`config.mk`:
```
export PLATFORM = asap7
export DESIGN_NAME = ssm_y_skip_add_flat
export DESIGN_NICKNAME = d
export VERILOG_FILES = /design/src/rtl/ssm_fp16_pkg.sv /design/src/rtl/ssm_y_skip_add_if.sv /design/src/rtl/fp16_add_wrapper.sv /design/src/rtl/fp16_mul_wrapper.sv /design/src/rtl/ssm_tile_fifo.sv /design/src/rtl/ssm_y_skip_add.sv /design/src/flat_wrapper.sv
export SDC_FILE = /design/constraint.sdc
export NUM_CORES = 1
export LEC_CHECK = 0
export ABC_AREA = 1
export BUFFER_PORTS_ARGS = -buffer_cell BUFx2_ASAP7_75t_R
export CORE_ASPECT_RATIO = 0.7
export CORE_UTILIZATION = 31
export CORNER = WC
export CTS_CLUSTER_DIAMETER = 8
export DETAILED_ROUTE_END_ITERATION = 12
export GPL_TIMING_DRIVEN = 0
export PLACE_DENSITY = 0.58
export SYNTH_ARGS = -nofsm -noshare
export SYNTH_HDL_FRONTEND = slang
export SYNTH_SLANG_ARGS = --single-unit
```
`constraint.sdc`:
```
# times in ps, capacitances in fF
create_clock -name clk -period 6000 [get_ports clk]
set_input_delay 600 -clock clk [delete_from_list [all_inputs] [get_ports clk]]
set_output_delay 600 -clock clk [all_outputs]
set_load 5 [all_outputs]
```
`src/rtl/ssm_fp16_pkg.sv`:
```
// ssm_fp16_pkg: FP16 constants, lane indexing and exact round-to-nearest-even FP16 arithmetic
package ssm_fp16_pkg;
  localparam int DW = 16;
  localparam logic [15:0] FP16_ZERO = 16'h0000;
  localparam logic [15:0] FP16_ONE = 16'h3C00;
  localparam logic [15:0] FP16_HALF = 16'h3800;
  localparam logic [15:0] FP16_QNAN = 16'h7E00;
  function automatic int lane_idx(input int h, input int p, input int p_tile);
    return h * p_tile + p;
  endfunction
  function automatic int eff_exp(input logic [15:0] a);
    return (|a[14:10]) ? int'(a[14:10]) : 1;
  endfunction
  function automatic logic is_nan(input logic [15:0] a);
    return (&a[14:10]) && (|a[9:0]);
  endfunction
  function automatic logic is_inf(input logic [15:0] a);
    return (&a[14:10]) && !(|a[9:0]);
  endfunction
  // Rounds the exact value m * 2^e to FP16; subnormals fall out of clamping the exponent at 1.
  function automatic logic [15:0] fp16_pack(input logic s, input int e, input logic [47:0] m);
    int l, be, sh, r;
    logic [95:0] t;
    l = 0;
    for (int i = 0; i < 48; i++) if (m[i]) l = i;
    be = l + e + 15;
    if (be < 1) be = 1;
    sh = be - 25 - e;
    t = (sh <= 0) ? {m << (-sh), 48'b0} : ({m, 48'b0} >> ((sh > 49) ? 49 : sh));
    r = int'(t[59:48]) + int'(t[47] & ((|t[46:0]) | t[48]));
    r = ((be - 1) << 10) + r;
    if (m == '0) r = 0;
    else if (r > 31744) r = 31744;
    return {s, r[14:0]};
  endfunction
  function automatic logic [15:0] fp16_mul(input logic [15:0] a, input logic [15:0] b);
    logic s;
    logic [21:0] pm;
    s = a[15] ^ b[15];
    pm = {|a[14:10], a[9:0]} * {|b[14:10], b[9:0]};
    if (is_nan(a) || is_nan(b) || (is_inf(a) && !(|b[14:0])) || (is_inf(b) && !(|a[14:0]))) return FP16_QNAN;
    if (is_inf(a) || is_inf(b)) return {s, 15'h7C00};
    return fp16_pack(s, eff_exp(a) + eff_exp(b) - 50, {26'b0, pm});
  endfunction
  function automatic logic [15:0] fp16_add(input logic [15:0] a, input logic [15:0] b);
    int ea, eb, emin;
    logic [47:0] xa, xb, m;
    logic s;
    if (is_nan(a) || is_nan(b) || (is_inf(a) && is_inf(b) && a[15] != b[15])) return FP16_QNAN;
    if (is_inf(a)) return a;
    if (is_inf(b)) return b;
    ea = eff_exp(a);
    eb = eff_exp(b);
    emin = (ea < eb) ? ea : eb;
    xa = {37'b0, |a[14:10], a[9:0]} << (ea - emin);
    xb = {37'b0, |b[14:10], b[9:0]} << (eb - emin);
    if (a[15] == b[15]) begin
      m = xa + xb;
      s = a[15];
    end else if (xa >= xb) begin
      m = xa - xb;
      s = (xa == xb) ? 1'b0 : a[15];
    end else begin
      m = xb - xa;
      s = b[15];
    end
    return fp16_pack(s, emin - 25, m);
  endfunction
endpackage

```
`src/rtl/ssm_y_skip_add_if.sv`:
```
// ssm_y_skip_add_if: x/D issue, accumulator sum input and y result bundle
interface ssm_y_skip_add_if import ssm_fp16_pkg::*; #(
  parameter int H_TILE = 1,
  parameter int P_TILE = 1,
  parameter int DEPTH = 4
);
  localparam int W = H_TILE * P_TILE * DW;
  logic x_valid_i;
  logic x_ready_o;
  logic [W-1:0] x_i;
  logic [H_TILE*DW-1:0] D_i;
  logic sum_valid_i;
  logic [W-1:0] sum_hp_i;
  logic y_valid_o;
  logic [W-1:0] y_o;
  logic err_underflow_o;
  logic [$clog2(DEPTH):0] fifo_count_o;
  modport master (
    output x_valid_i, x_i, D_i, sum_valid_i, sum_hp_i,
    input x_ready_o, y_valid_o, y_o, err_underflow_o, fifo_count_o
  );
  modport slave (
    input x_valid_i, x_i, D_i, sum_valid_i, sum_hp_i,
    output x_ready_o, y_valid_o, y_o, err_underflow_o, fifo_count_o
  );
endinterface

```
`src/rtl/fp16_add_wrapper.sv`:
```
// fp16_add_wrapper: FP16 add with a fixed LAT-cycle pipeline
module fp16_add_wrapper import ssm_fp16_pkg::*; #(
  parameter int LAT = 4
) (
  input  logic clk,
  input  logic [DW-1:0] a,
  input  logic [DW-1:0] b,
  output logic [DW-1:0] y
);
  logic [DW-1:0] pipe [LAT];
  always_ff @(posedge clk) begin
    pipe[0] <= fp16_add(a, b);
    for (int i = 1; i < LAT; i++) pipe[i] <= pipe[i-1];
  end
  assign y = pipe[LAT-1];
endmodule

```
`src/rtl/fp16_mul_wrapper.sv`:
```
// fp16_mul_wrapper: FP16 multiply with a fixed LAT-cycle pipeline
module fp16_mul_wrapper import ssm_fp16_pkg::*; #(
  parameter int LAT = 4
) (
  input  logic clk,
  input  logic [DW-1:0] a,
  input  logic [DW-1:0] b,
  output logic [DW-1:0] y
);
  logic [DW-1:0] pipe [LAT];
  always_ff @(posedge clk) begin
    pipe[0] <= fp16_mul(a, b);
    for (int i = 1; i < LAT; i++) pipe[i] <= pipe[i-1];
  end
  assign y = pipe[LAT-1];
endmodule

```
`src/rtl/ssm_tile_fifo.sv`:
```
// ssm_tile_fifo: synchronous FIFO; head read from storage, a pushed word is visible the cycle after
module ssm_tile_fifo #(
  parameter int WIDTH = 16,
  parameter int DEPTH = 4
) (
  input  logic clk,
  input  logic rst,
  input  logic push,
  input  logic [WIDTH-1:0] wdata,
  input  logic pop,
  output logic [WIDTH-1:0] rdata,
  output logic [$clog2(DEPTH):0] count
);
  localparam int AW = $clog2(DEPTH);
  localparam int CW = AW + 1;
  logic [WIDTH-1:0] mem [DEPTH];
  logic [AW-1:0] wp, rp;
  always_ff @(posedge clk) if (push) mem[wp] <= wdata;
  always_ff @(posedge clk) begin
    if (rst) begin
      wp <= '0;
      rp <= '0;
      count <= '0;
    end else begin
      if (push) wp <= wp + AW'(1);
      if (pop) rp <= rp + AW'(1);
      count <= count + CW'(push) - CW'(pop);
    end
  end
  assign rdata = mem[rp];
endmodule

```
`src/rtl/ssm_y_skip_add.sv`:
```
// ssm_y_skip_add: y = sum_hp + D*x, with D*x computed at x issue and parked in a FIFO until its sum arrives
module ssm_y_skip_add import ssm_fp16_pkg::*; #(
  parameter int H_TILE = 1,
  parameter int P_TILE = 1,
  parameter int DEPTH = 4,
  parameter int MUL_LAT = 4,
  parameter int ADD_LAT = 4
) (
  input logic clk,
  input logic rst,
  ssm_y_skip_add_if.slave bus
);
  localparam int LANES = H_TILE * P_TILE;
  localparam int W = LANES * DW;
  localparam int CW = $clog2(DEPTH) + 1;
  logic [MUL_LAT-1:0] mv;
  logic [ADD_LAT-1:0] av;
  logic [W-1:0] prod, head, sum_y, y_hold;
  logic [CW-1:0] count, inflight;
  logic accept, pop, ready, err;
  always_comb begin
    inflight = '0;
    for (int i = 0; i < MUL_LAT; i++) inflight = inflight + CW'(mv[i]);
  end
  // Products still in the multiplier already own a FIFO slot, so a push can never overflow.
  assign ready = (32'(count) + 32'(inflight)) < 32'(DEPTH);
  assign accept = bus.x_valid_i && ready;
  assign pop = bus.sum_valid_i && count != '0;
  always_ff @(posedge clk) begin
    if (rst) begin
      mv <= '0;
      av <= '0;
      err <= 1'b0;
      y_hold <= {LANES{FP16_ZERO}};
    end else begin
      mv <= MUL_LAT'({mv, accept});
      av <= ADD_LAT'({av, pop});
      if (bus.sum_valid_i && count == '0) err <= 1'b1;
      if (av[ADD_LAT-1]) y_hold <= sum_y;
    end
  end
  ssm_tile_fifo #(.WIDTH(W), .DEPTH(DEPTH)) u_fifo (
    .clk(clk), .rst(rst), .push(mv[MUL_LAT-1]), .wdata(prod),
    .pop(pop), .rdata(head), .count(count)
  );
  for (genvar h = 0; h < H_TILE; h++) begin : g_h
    for (genvar p = 0; p < P_TILE; p++) begin : g_p
      localparam int L = lane_idx(h, p, P_TILE);
      fp16_mul_wrapper #(.LAT(MUL_LAT)) u_mul (
        .clk(clk), .a(bus.D_i[h*DW +: DW]), .b(bus.x_i[L*DW +: DW]), .y(prod[L*DW +: DW])
      );
      fp16_add_wrapper #(.LAT(ADD_LAT)) u_add (
        .clk(clk), .a(head[L*DW +: DW]), .b(bus.sum_hp_i[L*DW +: DW]), .y(sum_y[L*DW +: DW])
      );
    end
  end
  assign bus.x_ready_o = ready;
  assign bus.y_valid_o = av[ADD_LAT-1];
  assign bus.y_o = av[ADD_LAT-1] ? sum_y : y_hold;
  assign bus.err_underflow_o = err;
  assign bus.fifo_count_o = count;
endmodule
```
`src/flat_wrapper.sv`:
```
// flat-port wrapper written by rule: the top's interface ports become plain ports
module ssm_y_skip_add_flat import ssm_fp16_pkg::*;
#(
  parameter int H_TILE = 1,
  parameter int P_TILE = 1,
  parameter int DEPTH = 4,
  parameter int MUL_LAT = 4,
  parameter int ADD_LAT = 4
)
  (clk, rst, bus_x_valid_i, bus_x_i, bus_D_i, bus_sum_valid_i, bus_sum_hp_i, bus_x_ready_o, bus_y_valid_o, bus_y_o, bus_err_underflow_o, bus_fifo_count_o);
  ssm_y_skip_add_if #(.H_TILE(H_TILE), .P_TILE(P_TILE), .DEPTH(DEPTH)) bus_i ();
  input logic clk;
  input logic rst;
  input wire logic [$bits(bus_i.x_valid_i)-1:0] bus_x_valid_i;
  input wire logic [$bits(bus_i.x_i)-1:0] bus_x_i;
  input wire logic [$bits(bus_i.D_i)-1:0] bus_D_i;
  input wire logic [$bits(bus_i.sum_valid_i)-1:0] bus_sum_valid_i;
  input wire logic [$bits(bus_i.sum_hp_i)-1:0] bus_sum_hp_i;
  output wire logic [$bits(bus_i.x_ready_o)-1:0] bus_x_ready_o;
  output wire logic [$bits(bus_i.y_valid_o)-1:0] bus_y_valid_o;
  output wire logic [$bits(bus_i.y_o)-1:0] bus_y_o;
  output wire logic [$bits(bus_i.err_underflow_o)-1:0] bus_err_underflow_o;
  output wire logic [$bits(bus_i.fifo_count_o)-1:0] bus_fifo_count_o;
  assign bus_i.x_valid_i = bus_x_valid_i;
  assign bus_i.x_i = bus_x_i;
  assign bus_i.D_i = bus_D_i;
  assign bus_i.sum_valid_i = bus_sum_valid_i;
  assign bus_i.sum_hp_i = bus_sum_hp_i;
  assign bus_x_ready_o = bus_i.x_ready_o;
  assign bus_y_valid_o = bus_i.y_valid_o;
  assign bus_y_o = bus_i.y_o;
  assign bus_err_underflow_o = bus_i.err_underflow_o;
  assign bus_fifo_count_o = bus_i.fifo_count_o;
  ssm_y_skip_add #(.H_TILE(H_TILE), .P_TILE(P_TILE), .DEPTH(DEPTH), .MUL_LAT(MUL_LAT), .ADD_LAT(ADD_LAT)) u_core (.clk(clk), .rst(rst), .bus(bus_i));
endmodule
```
`asap7_excerpts/config.mk`:
```
# From asap7/config.mk (excerpt)
# The design's config.mk overrides what is set with ?=.
export DONT_USE_CELLS          = *x1p*_ASAP7* *xp*_ASAP7*
export DONT_USE_CELLS          += SDF* ICG*
export IO_PLACER_H             ?= M4
export IO_PLACER_V             ?= M5
export PLACE_DENSITY ?= 0.60
export MIN_ROUTING_LAYER       ?= M2
export MIN_CLK_ROUTING_LAYER   ?= M4
export MAX_ROUTING_LAYER       ?= M7
```
`asap7_excerpts/tech.lef`:
```
# From asap7/lef/asap7_tech_1x_201209.lef (excerpt)
LAYER M1
  TYPE ROUTING ;
  DIRECTION VERTICAL ;
  PITCH 0.036 ;
  WIDTH 0.018 ;
END M1
LAYER M2
  TYPE ROUTING ;
  DIRECTION HORIZONTAL ;
  WIDTH 0.018 ;
  PITCH 0.045 0.036 ;
END M2
LAYER M3
  TYPE ROUTING ;
  DIRECTION VERTICAL ;
  PITCH 0.036 ;
  WIDTH 0.018 ;
END M3
LAYER M4
  TYPE ROUTING ;
  DIRECTION HORIZONTAL ;
  PITCH 0.048 ;
  WIDTH 0.024 ;
END M4
LAYER M5
  TYPE ROUTING ;
  DIRECTION VERTICAL ;
  PITCH 0.048 ;
  WIDTH 0.024 ;
END M5
LAYER M6
  TYPE ROUTING ;
  DIRECTION HORIZONTAL ;
  PITCH 0.064 ;
  WIDTH 0.032 ;
END M6
LAYER M7
  TYPE ROUTING ;
  DIRECTION VERTICAL ;
  PITCH 0.064 ;
  WIDTH 0.032 ;
  TYPE ROUTING ;
  DIRECTION VERTICAL ;
END M7
# From asap7/lef/asap7sc7p5t_28_R_1x_220121a.lef (excerpt)
SITE asap7sc7p5t
  CLASS CORE ;
  SIZE 0.054 BY 0.270 ;
END asap7sc7p5t
```
`asap7_excerpts/setRC.tcl`:
```
# From asap7/setRC.tcl (excerpt)
# kohm/um and fF/um, for estimates until the routed wires are extracted.
set_layer_rc -layer M2 -resistance 4.62311E-02 -capacitance 1.84542E-01
set_layer_rc -layer M3 -resistance 3.63251E-02 -capacitance 1.53955E-01
set_layer_rc -layer M4 -resistance 2.03083E-02 -capacitance 1.89434E-01
set_layer_rc -layer M5 -resistance 1.93005E-02 -capacitance 1.71593E-01
set_layer_rc -layer M6 -resistance 1.18619E-02 -capacitance 1.76146E-01
set_layer_rc -layer M7 -resistance 1.25311E-02 -capacitance 1.47030E-01
set_wire_rc -signal -resistance 3.23151E-02 -capacitance 1.73323E-01
set_wire_rc -clock -resistance 5.13971E-02 -capacitance 1.44549E-01
```
`asap7_excerpts/cells.lib`:
```
/* Excerpt of the cell library that the flow read, with its values unchanged. Cells: for some kinds
   of gate, the type with the most instances after synthesis (run 1). Some cells of the worst setup
   path after synthesis (run 1) are included. Some of that path's arcs have their delay table, in
   full. The other tables are samples, cut to their first index points. Units and nominal
   conditions, the same in each file, are given once. Other cells, attributes and tables are
   omitted. */
/* asap7/lib/NLDM/asap7sc7p5t_AO_RVT_SS_nldm_211120.lib.gz */
library (asap7sc7p5t_AO_RVT_SS_nldm_211120) {
  delay_model : table_lookup;
  capacitive_load_unit (1,ff);
  leakage_power_unit : "1pW";
  time_unit : "1ps";
  voltage_unit : "1V";
  nom_temperature : 100;
  nom_voltage : 0.63;
  operating_conditions (PVT_0P63V_100C) {
    process : 1;
    temperature : 100;
    voltage : 0.63;
  }
  cell (AOI21x1_ASAP7_75t_R) {
    area : 0.11664;
    leakage_power () {
      value : 1808.77;
    }
    pin (Y) {
      direction : output;
      function : "(!A1 * !B) + (!A2 * !B)";
    }
    pin (A1) {
      direction : input;
      capacitance : 1.02945;
    }
    pin (A2) {
      direction : input;
      capacitance : 0.885352;
    }
    pin (B) {
      direction : input;
      capacitance : 1.06635;
    }
  }
}
/* asap7/lib/NLDM/asap7sc7p5t_INVBUF_RVT_SS_nldm_220122.lib.gz */
library (asap7sc7p5t_INVBUF_RVT_SS_nldm_211120) {
  lu_table_template (delay_template_7x7_x1) {
    variable_1 : input_net_transition;
    variable_2 : total_output_net_capacitance;
  }
  cell (BUFx2_ASAP7_75t_R) {
    area : 0.0729;
    pin (Y) {
      direction : output;
      function : "A";
      timing () {
        related_pin : "A";
        timing_sense : positive_unate;
        timing_type : combinational;
        cell_rise (delay_template_7x7_x1) {
          index_1 ("5, 10, 20, 40, 80, 160, 320");
          index_2 ("1.44, 2.88, 5.76, 11.52, 23.04, 46.08, 92.16");
          values ( \
            "24.4071, 29.7048, 39.3654, 58.0474, 95.0163, 168.819, 316.285", \
            "26.3042, 31.6256, 41.1868, 59.9505, 96.839, 170.67, 318.201", \
            "29.897, 35.1704, 44.8399, 63.53, 100.531, 174.337, 321.807", \
            "36.702, 41.9959, 51.6744, 70.2806, 107.291, 181.112, 328.579", \
            "46.8935, 52.3365, 62.1418, 80.8792, 117.768, 191.583, 339.081", \
            "60.9308, 66.7068, 76.5867, 95.437, 132.318, 205.994, 353.48", \
            "79.8397, 86.3696, 96.8407, 115.442, 152.355, 226.391, 373.977" \
          );
        }
      }
    }
    pin (A) {
      direction : input;
      capacitance : 0.5065;
    }
  }
  cell (INVx1_ASAP7_75t_R) {
    area : 0.04374;
    leakage_power () {
      value : 707.158;
    }
    pin (Y) {
      direction : output;
      function : "!A";
    }
    pin (A) {
      direction : input;
      capacitance : 0.578766;
    }
  }
}
/* asap7/lib/NLDM/asap7sc7p5t_OA_RVT_SS_nldm_211120.lib.gz */
library (asap7sc7p5t_OA_RVT_SS_nldm_211120) {
  power_lut_template (power_template_7x7_x1) {
    variable_1 : input_transition_time;
    variable_2 : total_output_net_capacitance;
  }
  cell (OAI21x1_ASAP7_75t_R) {
    area : 0.11664;
    leakage_power () {
      value : 1909.21;
    }
    pin (Y) {
      direction : output;
      function : "(!A1 * !A2) + (!B)";
      internal_power () {
        related_pin : "B";
        when : "(!A1 * A2)";
        rise_power (power_template_7x7_x1) {
          index_1 ("5, 10");
          index_2 ("0.72, 1.44");
          values ( \
            "0.260313, 0.26357", \
            "0.255686, 0.258936" \
          );
        }
      }
    }
    pin (A1) {
      direction : input;
      capacitance : 1.02824;
    }
    pin (A2) {
      direction : input;
      capacitance : 0.874367;
    }
    pin (B) {
      direction : input;
      capacitance : 1.16756;
    }
  }
}
/* asap7/lib/NLDM/asap7sc7p5t_SIMPLE_RVT_SS_nldm_211120.lib.gz */
library (asap7sc7p5t_SIMPLE_RVT_SS_nldm_211120) {
  lu_table_template (delay_template_7x7_x1) {
    variable_1 : input_net_transition;
    variable_2 : total_output_net_capacitance;
  }
  cell (AND5x1_ASAP7_75t_R) {
    area : 0.11664;
    pin (Y) {
      direction : output;
      function : "(A * B * C * D * E)";
      timing () {
        related_pin : "C";
        timing_sense : positive_unate;
        timing_type : combinational;
        cell_rise (delay_template_7x7_x1) {
          index_1 ("5, 10, 20, 40, 80, 160, 320");
          index_2 ("5.76, 11.52, 23.04, 46.08, 92.16, 184.32, 368.64");
          values ( \
            "89.4116, 127.154, 201.08, 348.377, 642.739, 1231.41, 2408.33", \
            "90.6882, 128.454, 202.376, 349.67, 644.028, 1232.57, 2409.67", \
            "92.8636, 130.635, 204.557, 351.849, 646.214, 1234.75, 2411.85", \
            "96.7842, 134.551, 208.469, 355.766, 650.126, 1238.67, 2415.77", \
            "104.149, 141.918, 215.864, 363.152, 657.514, 1246.27, 2423.16", \
            "116.25, 154.541, 228.599, 375.912, 670.281, 1258.82, 2435.92", \
            "133.539, 172.01, 246.574, 394.258, 688.609, 1277.22, 2454.21" \
          );
        }
      }
    }
    pin (A) {
      direction : input;
      capacitance : 0.481024;
    }
    pin (B) {
      direction : input;
      capacitance : 0.433086;
    }
    pin (C) {
      direction : input;
      capacitance : 0.431762;
    }
    pin (D) {
      direction : input;
      capacitance : 0.431474;
    }
    pin (E) {
      direction : input;
      capacitance : 0.469494;
    }
  }
  cell (FAx1_ASAP7_75t_R) {
    area : 0.20412;
    pin (CON) {
      direction : output;
      function : "(!A * !B) + (!A * !CI) + (!B * !CI)";
    }
    pin (SN) {
      direction : output;
      function : "(A * B * !CI) + (A * !B * CI) + (!A * B * CI) + (!A * !B * !CI)";
      timing () {
        related_pin : "B";
        timing_sense : non_unate;
        timing_type : combinational;
        cell_fall (delay_template_7x7_x1) {
          index_1 ("5, 10, 20, 40, 80, 160, 320");
          index_2 ("0.72, 1.44, 2.88, 5.76, 11.52, 23.04, 46.08");
          values ( \
            "57.3123, 79.5504, 123.32, 209.957, 382.737, 727.848, 1418.03", \
            "58.4561, 80.6763, 124.602, 211.259, 384.191, 729.299, 1419.63", \
            "60.97, 83.3713, 127.635, 214.255, 387.315, 732.268, 1422.88", \
            "66.6418, 88.9363, 132.965, 219.798, 393.174, 738.151, 1428.76", \
            "78.6443, 101.412, 144.826, 231.718, 404.609, 749.74, 1440.49", \
            "96.4144, 122.663, 169.434, 256.443, 428.542, 773.659, 1464.17", \
            "120.311, 151.964, 208.326, 304.135, 478.833, 822.268, 1512.29" \
          );
        }
      }
    }
    pin (A) {
      direction : input;
      capacitance : 1.68142;
    }
    pin (B) {
      direction : input;
      capacitance : 1.83977;
    }
    pin (CI) {
      direction : input;
      capacitance : 1.3961;
    }
  }
  cell (NAND2x1_ASAP7_75t_R) {
    area : 0.08748;
    leakage_power () {
      value : 1019.9;
    }
    pin (Y) {
      direction : output;
      function : "(!A) + (!B)";
    }
    pin (A) {
      direction : input;
      capacitance : 0.924899;
    }
    pin (B) {
      direction : input;
      capacitance : 0.924444;
    }
  }
  cell (NOR2x1_ASAP7_75t_R) {
    area : 0.08748;
    leakage_power () {
      value : 1352.53;
    }
    pin (Y) {
      direction : output;
      function : "(!A * !B)";
    }
    pin (A) {
      direction : input;
      capacitance : 0.940205;
    }
    pin (B) {
      direction : input;
      capacitance : 0.955654;
    }
  }
}
```
Use of the excerpt's cells after synthesis (run 1)
{"lib_cell": "INVx1", "n": 676, "area_um2": 29.568}
{"lib_cell": "NOR2x1", "n": 505, "area_um2": 44.177}
{"lib_cell": "NAND2x1", "n": 445, "area_um2": 38.929}
{"lib_cell": "OAI21x1", "n": 380, "area_um2": 44.323}
{"lib_cell": "AOI21x1", "n": 359, "area_um2": 41.874}
{"lib_cell": "BUFx2", "n": 118, "area_um2": 8.602}
{"lib_cell": "FAx1", "n": 97, "area_um2": 19.800}
{"lib_cell": "AND5x1", "n": 21, "area_um2": 2.449}
{"lib_cell": "other types (36)", "n": 1534, "area_um2": 208.815}
{"lib_cell": "total", "n": 4135, "area_um2": 438.537}

Worst setup path after synthesis (run 1), arc by arc
No wires, ideal clock.
{"block": "synth_path_start", "kind": "input port to flip-flop", "port_arrival_ps": 600.0}
{"lib_cell": "OR4x1", "arc": "D->Y", "edges": "fall->fall", "input_slew_ps": 0.0, "fanout": 3, "load_fF": 1.98, "cell_delay_ps": 65.9, "out_arrival_ps": 665.9}
{"lib_cell": "NOR2x1", "arc": "B->Y", "edges": "fall->rise", "input_slew_ps": 35.4, "fanout": 2, "load_fF": 1.46, "cell_delay_ps": 25.7, "out_arrival_ps": 691.7}
{"lib_cell": "BUFx2", "arc": "A->Y", "edges": "rise->rise", "input_slew_ps": 33.1, "fanout": 10, "load_fF": 8.66, "cell_delay_ps": 58.7, "out_arrival_ps": 750.4}
{"lib_cell": "NOR2x1", "arc": "B->Y", "edges": "rise->fall", "input_slew_ps": 66.7, "fanout": 1, "load_fF": 1.84, "cell_delay_ps": 34.9, "out_arrival_ps": 785.3}
{"lib_cell": "FAx1", "arc": "B->CON", "edges": "fall->rise", "input_slew_ps": 35.1, "fanout": 1, "load_fF": 0.58, "cell_delay_ps": 37.9, "out_arrival_ps": 823.2}
{"lib_cell": "FAx1", "arc": "CON->SN", "edges": "rise->fall", "input_slew_ps": 53.3, "fanout": 1, "load_fF": 0.58, "cell_delay_ps": 25.3, "out_arrival_ps": 848.5}
{"lib_cell": "INVx1", "arc": "A->Y", "edges": "fall->rise", "input_slew_ps": 35.7, "fanout": 1, "load_fF": 1.84, "cell_delay_ps": 28.1, "out_arrival_ps": 876.6}
{"lib_cell": "FAx1", "arc": "B->SN", "edges": "rise->fall", "input_slew_ps": 35.2, "fanout": 1, "load_fF": 0.58, "cell_delay_ps": 60.9, "out_arrival_ps": 937.5}
{"lib_cell": "INVx1", "arc": "A->Y", "edges": "fall->rise", "input_slew_ps": 36.6, "fanout": 1, "load_fF": 1.84, "cell_delay_ps": 28.4, "out_arrival_ps": 966.0}
{"lib_cell": "FAx1", "arc": "B->SN", "edges": "rise->fall", "input_slew_ps": 35.4, "fanout": 1, "load_fF": 0.58, "cell_delay_ps": 60.9, "out_arrival_ps": 1026.9}
{"lib_cell": "INVx1", "arc": "A->Y", "edges": "fall->rise", "input_slew_ps": 35.3, "fanout": 1, "load_fF": 1.84, "cell_delay_ps": 28.0, "out_arrival_ps": 1054.9}
{"lib_cell": "FAx1", "arc": "B->CON", "edges": "rise->fall", "input_slew_ps": 35.1, "fanout": 1, "load_fF": 0.58, "cell_delay_ps": 30.9, "out_arrival_ps": 1085.8}
{"lib_cell": "[55 not listed]"}
{"lib_cell": "INVx1", "arc": "A->Y", "edges": "rise->fall", "input_slew_ps": 41.6, "fanout": 3, "load_fF": 1.92, "cell_delay_ps": 26.7, "out_arrival_ps": 3278.8}
{"lib_cell": "NAND2x1", "arc": "B->Y", "edges": "fall->rise", "input_slew_ps": 28.7, "fanout": 1, "load_fF": 1.84, "cell_delay_ps": 28.1, "out_arrival_ps": 3306.9}
{"lib_cell": "FAx1", "arc": "B->CON", "edges": "rise->fall", "input_slew_ps": 40.3, "fanout": 1, "load_fF": 0.58, "cell_delay_ps": 32.6, "out_arrival_ps": 3339.5}
{"lib_cell": "INVx1", "arc": "A->Y", "edges": "fall->rise", "input_slew_ps": 38.5, "fanout": 3, "load_fF": 2.43, "cell_delay_ps": 33.2, "out_arrival_ps": 3372.7}
{"lib_cell": "OR3x1", "arc": "C->Y", "edges": "rise->rise", "input_slew_ps": 43.2, "fanout": 3, "load_fF": 1.46, "cell_delay_ps": 37.8, "out_arrival_ps": 3410.5}
{"lib_cell": "OA21x2", "arc": "A2->Y", "edges": "rise->rise", "input_slew_ps": 26.4, "fanout": 2, "load_fF": 1.01, "cell_delay_ps": 34.7, "out_arrival_ps": 3445.3}
{"lib_cell": "AND5x1", "arc": "C->Y", "edges": "rise->rise", "input_slew_ps": 16.3, "fanout": 1, "load_fF": 0.36, "cell_delay_ps": 56.7, "out_arrival_ps": 3502.0}
{"lib_cell": "OA211x2", "arc": "B->Y", "edges": "rise->rise", "input_slew_ps": 20.6, "fanout": 1, "load_fF": 0.51, "cell_delay_ps": 38.9, "out_arrival_ps": 3540.8}
{"lib_cell": "AO21x1", "arc": "A1->Y", "edges": "rise->rise", "input_slew_ps": 16.8, "fanout": 4, "load_fF": 2.62, "cell_delay_ps": 40.5, "out_arrival_ps": 3581.3}
{"lib_cell": "NOR2x1", "arc": "B->Y", "edges": "rise->fall", "input_slew_ps": 43.2, "fanout": 2, "load_fF": 1.09, "cell_delay_ps": 23.9, "out_arrival_ps": 3605.2}
{"lib_cell": "INVx1", "arc": "A->Y", "edges": "fall->rise", "input_slew_ps": 22.7, "fanout": 9, "load_fF": 8.60, "cell_delay_ps": 66.9, "out_arrival_ps": 3672.1}
{"lib_cell": "NOR2x1", "arc": "B->Y", "edges": "rise->fall", "input_slew_ps": 125.2, "fanout": 1, "load_fF": 0.52, "cell_delay_ps": 31.4, "out_arrival_ps": 3703.5}
{"block": "synth_capture", "arrival_ps": 3703.5, "t_required_ps": 5989.1, "slack_ps": 2285.6}

==> results of run 1 <==
sequential cells by signal (all words and copies together) (netlist names), named ones only:
name / flops
u_core.g_h.g_p.u_add.pipe: 64
u_core.g_h.g_p.u_mul.pipe: 64
u_core.u_fifo.mem: 64
u_core.y_hold: 16
u_core.av: 4
u_core.mv: 4
u_core.u_fifo.count: 3
u_core.u_fifo.rp: 2
u_core.u_fifo.wp: 2
u_core.bus.err_underflow_o: 1
cell usage after synthesis, types with 97 or more instances:
master    number  area [um^2]
AND2x2       335         29.3
AND3x1       123         10.8
AO21x1       240         21.0
AOI21x1      359         41.9
BUFx2        118         8.60
DFFHQNx1     226         65.9
FAx1          97         19.8
INVx1        676         29.6
NAND2x1      445         38.9
NOR2x1       505         44.2
OAI21x1      380         44.3
XOR2x2       153         24.5
cell usage in the layout (no fill, tap or decap), types with 153 or more instances in the layout:
master	synthesis	routed
OAI21x1	380	380
AND2x2	335	335
AOI21x1	359	359
NOR2x1	505	505
INVx1	676	676
NAND2x1	445	445
AO21x1	240	240
DFFHQNx1	226	226
BUFx2	118	187
XOR2x2	153	153
worst max-delay path by stage:
stage,start,end,slack (ps)
2_1_floorplan,bus_x_i[10],u_core.g_h[0].g_p[0].u_mul.pipe[0][0],2286
3_3_place_gp,bus_x_i[12],u_core.g_h[0].g_p[0].u_mul.pipe[0][1],1927
6_report,bus_x_i[12],u_core.g_h[0].g_p[0].u_mul.pipe[0][1],2010
3_5_place_dp,bus_x_i[12],u_core.g_h[0].g_p[0].u_mul.pipe[0][1],1925
5_1_grt,bus_x_i[12],u_core.g_h[0].g_p[0].u_mul.pipe[0][1],1864
4_1_cts,bus_x_i[12],u_core.g_h[0].g_p[0].u_mul.pipe[0][1],2016
critical path: cells and delay by family:
family / cells / cell delay [ps]
AO/OA/AOI/OAI: 13 / 521
adder cells (fa/ha/maj): 12 / 759
AND/OR/NAND/NOR: 26 / 1144
buffers and inverters: 23 / 854
XOR/XNOR: 3 / 177
per-layer routing:
metal  vias up  GRT usage
M3        1995      0.132
M7           -          0
M5           2    0.00279
M6           0          0
M4          91     0.0261
M2       18600      0.241
M1       13100          -
final cells by class:
| type | instances | share of cell area |
|---|---|---|
| sequential | 226 | 0.143 |
| multi-input combinational | 3034 | 0.706 |
| tap | 291 | 0.0184 |
| buffer | 179 | 0.0358 |
| clock buffer | 18 | 0.0151 |
| inverter | 696 | 0.0671 |
| clock inverter | 6 | 0.00389 |
| timing repair buffer | 69 | 0.0109 |
cells by family (layout without fill, tap and decap cells):
family,after synthesis,in the layout,share of synthesized area
AOI/OAI and AO/OA,1121,1121,0.284
adders and majority gates,99,99,0.0457
DFF,226,226,0.150
and+or+nand+nor,1635,1635,0.347
buffers and inverters,875,968,0.108
xor gates and xnor gates,179,179,0.0655
per-stage QoR:
step | setup slack, ps | instances
after global placement | 1927 | 4495
final | 2010 | 4519
after floorplan | 2286 | 4135
after global routing | 1864 | 4519
after detailed placement | 1925 | 4495
after CTS | 2016 | 4519
==> flow_metrics.tcl, run 1 <==
set metrics [dict create \
    synth.yosys.warnings 1 \
    holdPathStages 1 \
    cts_tree "done" \
    grt_pass1_wl_um 16500 \
    clkLatencyLatePin_ps 102 \
    cts_hold_buf 0 \
    min_to "u_core.g_h[0].g_p[0].u_add.pipe[1][13]" \
    ys_ff_latch 226 \
    reg2reg_slack_ps 2515 \
    hold_viol_final 0 \
    postRouteAntennaNets 0 \
    setup_viol 0 \
    antenna-diode-count 0 \
    dr_wl_m3_um 4270 \
    syn_area_um2 439 \
    synth.avg_cell_area_um2 0.106 \
    core.rowCount 116 \
    io_pins 74 \
    path_common_cell "INVx1" \
    path_max_fanout 10 \
    drt-pass1-iter-count 4 \
    max_slew_margin 0.316 \
    grt_pass1_vias 29100 \
    multiInputGateArea_um2 325 \
    start_kind "primary input" \
    cap_violations 0 \
    grt_use_total 0.0818 \
    die_x_um 47.0 \
    drive_above_1_share 0.229 \
    arrival_ps 4074 \
    final.fill_count 6871 \
    synth_seq_area_share 0.150 \
    status "completed" \
    port_buffers 69 \
    nNetsFinal 4369 \
    crit_required_ps 6084 \
    cts_buffers 14 \
    grt_max_degree 30 \
    reg2reg_depth 86 \
    tightestPinTransition_ps 219 \
    r2r-end "u_core.g_h[0].g_p[0].u_add.pipe[0][3]" \
    routed_wl_um 10900 \
    fin_crit_sh 0.665 \
    dieHeight_um 33.5 \
    rsz0062_at_grt "false" \
    vias_per_cell 7.47 \
    gp_congestion 0.640 \
    syn_nets 4284 \
    cts_resized 0 \
    wl_m4_um 1330 \
    overflow 0 \
    clk_pin_slew_ps 25 \
    cts.sinks 226 \
    fp.dieArea_mm2 0.00157 \
    finalClockSkew_ps 9.71 \
    clk_root_buffer_cell "BUFx16f" \
    cts_max_level 1 \
    hp-class "register to register" \
    start_util 0.312 \
    fin_area_um2 461 \
    endpoint_kind "register" \
    synthArstFlopShare 0 \
    drtIter0Drc 606 \
    seq_area_um2 65.9 \
    syn_inst 4135 \
    wl_m2_um 5210 \
    vias 33800 \
    crit_type "primary input to register" \
    cts_setup_buffers 0 \
    synth_cell_type_count 44 \
    fmax_ghz 0.251 \
    holdWs_ps 56.2 \
    synth_top_flop_cell "DFFHQNx1" \
    fin_tns_setup_ps 0 \
    hold_start "u_core.g_h[0].g_p[0].u_add.pipe[0][13]" \
    post-route-min-period_ps 3990 \
    placed_cell_area_um2 452 \
    slowest_stage "FAx1" \
    crit_path_max_incr_delay_ps 101 \
    finalMaxSlewViolations 0 \
    post-route-drc-count 0 \
    dp_hpwl_um 9460 \
    wire_per_inst_um 2.41 \
    cts_buffer_depth 3 \
    area_growth_pct 5.08 \
    core_area_mm2 0.00141 \
    post-route-util 0.327 \
]
Power of run 1 is not shown: default switching activity piles up to over one toggle a cycle in this logic, so the estimate is an artifact.
==> run 2, diff against run 1 <==
ABC_AREA = 0   (was 1)
PLACE_DENSITY = 0.59   (was 0.58)
clock period = 3510 ps   (was 6000 ps; I/O delays follow)
==> run 2 against run 1 <==
Effect of this change:
- global-route usage is 1.1 points higher
- design area is 2.4% lower
- worst hold slack better by 1.2 ps
- cell count is 9.6% lower
- first-iteration DRC count is 37% higher
- sequential share of layout area is 0.35 points higher
- core utilization is 0.83 points higher
- worst setup slack worse by 1900 ps
- clock-buffer cell count is 4 higher
- via count is 5.8% higher
- register-to-register slack worse by 2300 ps
==> flow_metrics.tcl, run 2 <==
set metrics [dict create \
    status "completed" \
    top_regs "u_core.g_h.g_p.u_add.pipe: 64 flops, u_core.g_h.g_p.u_mul.pipe: 64 flops, u_core.u_fifo.mem: 64 flops" \
    cts_tree "done" \
    grt_max_degree 27 \
    synth_seq_area_share 0.157 \
    syn_inst 3667 \
    crit_type "primary input to register" \
    vias 35700 \
    hold_viol_final 0 \
    grt_pass1_wl_um 17800 \
    clkLatencyLatePin_ps 106 \
    start_util 0.313 \
    drive_above_1_share 0.401 \
    yosysTopAreaCell "DFFHQNx1" \
    dp_hpwl_um 10300 \
    mostFrequentLayoutCells "380 x AND2x2, 356 x INVx1, 261 x AO21x1" \
    gp_congestion 0.661 \
    drt-pass1-iter-count 4 \
    placed_cell_area_um2 433 \
    path_max_fanout 10 \
    clk_root_buffer_cell "BUFx16f" \
    synthArstFlopShare 0 \
    fin_area_um2 450 \
    synth_cell_type_count 48 \
    synthTopCellsByCount "384 x AND2x2, 359 x INVx1, 265 x AO21x1, 234 x NAND2x1, 226 x DFFHQNx1" \
    cap_violations 0 \
    cts_buffers 18 \
    tightestPinTransition_ps 211 \
    final.fill_count 6351 \
    nNetsFinal 3938 \
    overflow 0 \
    post-route-drc-count 0 \
    core_area_mm2 0.00134 \
    finalClockSkew_ps 11.2 \
    crit_path_max_incr_delay_ps 81 \
    core.rowCount 113 \
    setup_viol 0 \
    fp.dieArea_mm2 0.00151 \
    routed_wl_um 12200 \
    syn_area_um2 420 \
    finalMaxSlewViolations 0 \
    pre_cts_ws_ps -353 \
    io_pins 74 \
    arrival_ps 3503 \
    drtIter0Drc 833 \
    wire_per_inst_um 3.00 \
    netlist_top_cells_area "DFFHQNx1 16%, AND2x2 8.0%, AO21x1 5.5%, XNOR2x2 5.4%, NAND2x1 4.9%" \
    max_slew_margin 0.339 \
    clk_pin_slew_ps 24 \
    synth_top_flop_cell "DFFHQNx1" \
    antenna-diode-count 0 \
    endpoint_kind "register" \
    post-route-min-period_ps 3425 \
    grt_pass1_vias 29600 \
    area_growth_pct 7.17 \
    synth_top_cell_area_share 0.157 \
    postRouteAntennaNets 0 \
    syn_nets 3816 \
    synth.yosys.warnings 1 \
    layout_setup_ws_ps 84.5 \
    crit_required_ps 3588 \
    post-synth-top-count-cell "AND2x2" \
    port_buffers 68 \
    start_kind "primary input" \
    fin_crit_sh 0.976 \
    die_x_um 46.0 \
    dieHeight_um 32.8 \
    cts_max_level 1 \
    cts_buffer_depth 3 \
    cts.sinks 226 \
    synth.avg_cell_area_um2 0.114 \
    final_common_cell "AND2x2" \
    fmax_ghz 0.292 \
    slowest_stage "AND4x1" \
    ys_ff_latch 226 \
    hp-class "register to register" \
    grt_use_total 0.0932 \
    vias_per_cell 8.75 \
]
run 2: cell count changes after synthesis, moves of 91 or more:
cell	previous run	this run
OA21x2	55	185
NOR2x1	505	121
NAND2x1	445	234
OR3x1	35	156
INVx1	676	359
OAI21x1	380	58
AOI21x1	359	140
XOR2x2	153	62
XNOR2x2	26	141
run 2: cell type report:
| class | count | area (um^2) | share of cell area |
|---|---|---|---|
| Tap cell | 283 | 8.25 | 0.0183 |
| Sequential cell | 226 | 65.9 | 0.147 |
| Inverter | 360 | 15.9 | 0.0353 |
| Clock buffer | 22 | 9.27 | 0.0206 |
| Multi-Input combinational cell | 2875 | 323 | 0.718 |
| Clock inverter | 10 | 2.95 | 0.00655 |
| Buffer | 200 | 16.7 | 0.0371 |
| Timing Repair Buffer | 108 | 8.03 | 0.0179 |
run 2: what timing repair did:
item                                    in CTS  in global routing
gates resized for setup                      6                 39
hold buffers                                 0                  0
hold endpoints to repair                     0                  0
pin swaps                                   12                 25
setup buffers                               13                 26
endpoints found under the setup margin      28                 27
gates cloned                                 0                  2
run 2: per-stage QoR:
stage               utilization  setup TNS (ps)  hold WS [ps]  cells
floorplan                     -               0          62.6   3667
global placement          0.323           -7055          62.6   4018
detailed placement        0.323           -7735          63.0   4018
CTS                       0.333               0          56.8   4060
global route              0.336           -4.28          59.1   4084
finish                    0.336               0          57.4   4084
run 2: cells by family after synthesis:
family / share of synthesized area
buffers and inverters: 0.0774
and+or+nand+nor: 0.319
DFF: 0.157
AOI/OAI and AO/OA: 0.305
xor gates and xnor gates: 0.0776
adders and majority gates: 0.0644
run 2: worst paths after layout:
path                                         start  cells past startpoint  slack, ps                                    end
min reg2reg  u_core.g_h[0].g_p[0].u_mul.pipe[1][9]                      1         57  u_core.g_h[0].g_p[0].u_mul.pipe[2][9]
max                               bus_sum_hp_i[14]                     69         85  u_core.g_h[0].g_p[0].u_add.pipe[0][1]
max reg2reg                               register                     69        168  u_core.g_h[0].g_p[0].u_add.pipe[0][1]
min          u_core.g_h[0].g_p[0].u_mul.pipe[1][9]                      1         57  u_core.g_h[0].g_p[0].u_mul.pipe[2][9]
run 2: worst max-delay path, delay by kind of cell:
kind	cells	cell delay, ps
and+or+nand+nor	18	903
AOI/OAI and AO/OA	22	1101
adders and majority gates	10	360
buffers and inverters	19	762
run 2: layer usage:
metal,wire length (um),GRT usage,up-vias,part of all wire
M1,-,-,13000,-
M2,5140,0.256,19500,0.42
M5,145,0.00684,39,0.012
M7,0,0,-,0
M4,2060,0.0443,221,0.17
M3,4830,0.152,2918,0.39
M6,62,0.00184,0,0.0051
Power of run 2 is left out for the same reason.
==> run 3, diff against run 2 <==
BUFFER_PORTS_ARGS = -buffer_cell BUFx3_ASAP7_75t_R   (was -buffer_cell BUFx2_ASAP7_75t_R)
==> run 3 against run 2 <==
Effect of this change:
- maximum frequency increased by 0.57%
- worst hold slack got worse by 0.66 ps
- sequential share of layout area about the same
- first-iteration DRC count increased by 14%
- die area unchanged
- clock-buffer cell count decreased by 4
- routed wire length about the same
- highest routed layer unchanged
- flip-flop and latch count unchanged
- register-to-register slack improved by 9 ps
==> flow_metrics.tcl, run 3 (same netlist as run 2, synthesis figures left out) <==
set metrics [dict create \
    status "completed" \
    reg2reg_slack_ps 176 \
    grt_max_degree 27 \
    setup_viol 0 \
    fin_crit_sh 0.970 \
    grt_use_total 0.0931 \
    fin_area_um2 448 \
    cts_tree "done" \
    mostFrequentLayoutCells "382 x AND2x2, 356 x INVx1, 262 x AO21x1" \
    core_area_mm2 0.00134 \
    cts_hold_buf 0 \
    routed_wl_um 12200 \
    post-route-min-period_ps 3406 \
    layout_setup_ws_ps 104 \
    cts_buffers 17 \
    finalClockSkew_ps 11.9 \
    gp_congestion 0.669 \
    cts.sinks 226 \
    start_util 0.313 \
    grt_pass1_vias 29700 \
    io_pins 74 \
    vias 35600 \
    crit_path_max_incr_delay_ps 95 \
    hp-class "register to register" \
    drtIter0Drc 948 \
    overflow 0 \
    cts_max_level 1 \
    clkLatencyLatePin_ps 103 \
    final.fill_count 6334 \
    path_common_cell "BUFx2" \
    endpoint_kind "register" \
    final_cells 4090 \
    core.rowCount 113 \
    grt_most_used_layer "M2" \
    grt_use_m2 0.257 \
    crit_required_ps 3586 \
    gr-usage-m4 0.0408 \
    dp_hpwl_um 10300 \
    port_buffers 68 \
    path_max_fanout 10 \
    finalMaxSlewViolations 0 \
    arrival_ps 3482 \
    fmax_ghz 0.294 \
    wl_m2_um 5210 \
    cts_buffer_depth 3 \
    wire_per_inst_um 2.99 \
    crit_type "primary input to register" \
    wl_m4_um 1980 \
    pre_cts_ws_ps -336 \
    holdWs_ps 56.7 \
    antenna-diode-count 0 \
    final_common_cell "AND2x2" \
    die_x_um 46.0 \
    grt_pass1_wl_um 17800 \
    placed_cell_area_um2 434 \
    post-route-drc-count 0 \
    area_growth_pct 6.84 \
    nNetsFinal 3946 \
    postRouteAntennaNets 0 \
    top_regs "u_core.g_h.g_p.u_add.pipe: 64 flops, u_core.g_h.g_p.u_mul.pipe: 64 flops, u_core.u_fifo.mem: 64 flops" \
    start_kind "primary input" \
    grtUsagem3 0.151 \
    hold_viol_final 0 \
    cap_violations 0 \
    drt-pass1-iter-count 6 \
    dieHeight_um 32.8 \
    max_slew_margin 0.333 \
    dp.cells 4018 \
    tightestPinTransition_ps 214 \
    clk_root_buffer_cell "BUFx16f" \
    clk_pin_slew_ps 25 \
    slowest_stage "AOI221x1" \
    fp.dieArea_mm2 0.00151 \
    vias_per_cell 8.71 \
    dr_wl_m3_um 4810 \
    drive_above_1_share 0.401 \
]
run 3: cell types whose count changed in the layout (fill, tap and decap cells not counted), moves of 2 or more:
cell	change
AND2x2	+2
AND2x4	-2
BUFx3	+67
AND3x4	-3
AND3x2	+3
BUFx24	-5
INVx3	+2
BUFx2	-59
BUFx6f	+2
run 3: final timing paths:
| path | from | to | cells after the start |
|---|---|---|---|
| hold reg to reg | u_core.g_h[0].g_p[0].u_mul.pipe[2][3] | u_core.g_h[0].g_p[0].u_mul.pipe[3][3] | 1 |
| setup / recovery | bus_sum_hp_i[14] | u_core.g_h[0].g_p[0].u_add.pipe[0][1] | 62 |
| setup reg to reg | register | u_core.g_h[0].g_p[0].u_add.pipe[0][1] | 69 |
| hold / removal | u_core.g_h[0].g_p[0].u_mul.pipe[2][3] | u_core.g_h[0].g_p[0].u_mul.pipe[3][3] | 1 |
run 3: timing repair:
action | in CTS | in global routing
endpoints found under the setup margin | 28 | 27
resized for setup | 4 | 38
gates cloned | 0 | 1
setup buffers | 13 | 33
pin swaps | 12 | 19
run 3: final cells by class:
type	count	area, um^2	share of cell area
Tap cell	283	8.25	0.0184
Inverter	360	15.9	0.0354
Sequential cell	226	65.9	0.147
Clock buffer	18	7.20	0.0161
Timing Repair Buffer	114	9.43	0.0210
Clock inverter	11	2.51	0.00559
Buffer	203	17.0	0.0380
Multi-Input combinational cell	2875	322	0.719
run 3: metal layers:
| layer | vias up | part of all wire |
|---|---|---|
| M7 | - | 0 |
| M6 | 0 | 0.0053 |
| M5 | 37 | 0.013 |
| M4 | 200 | 0.16 |
| M3 | 2876 | 0.39 |
| M2 | 19500 | 0.43 |
| M1 | 13000 | - |
run 3: metrics by stage:
stage,TNS (ps),util
after CTS,0,0.332
final,0,0.335
after global placement,-6809,0.324
after floorplan,0,-
after global routing,-1.80,0.335
after detailed placement,-7294,0.324
run 3: critical path, delay by kind of cell:
family / cells / cell delay, ps
adders and majority gates: 2 / 86
buffers and inverters: 16 / 662
AOI/OAI and AO/OA: 23 / 1302
and+or+nand+nor: 21 / 1047
Power of run 3 is left out for the same reason.
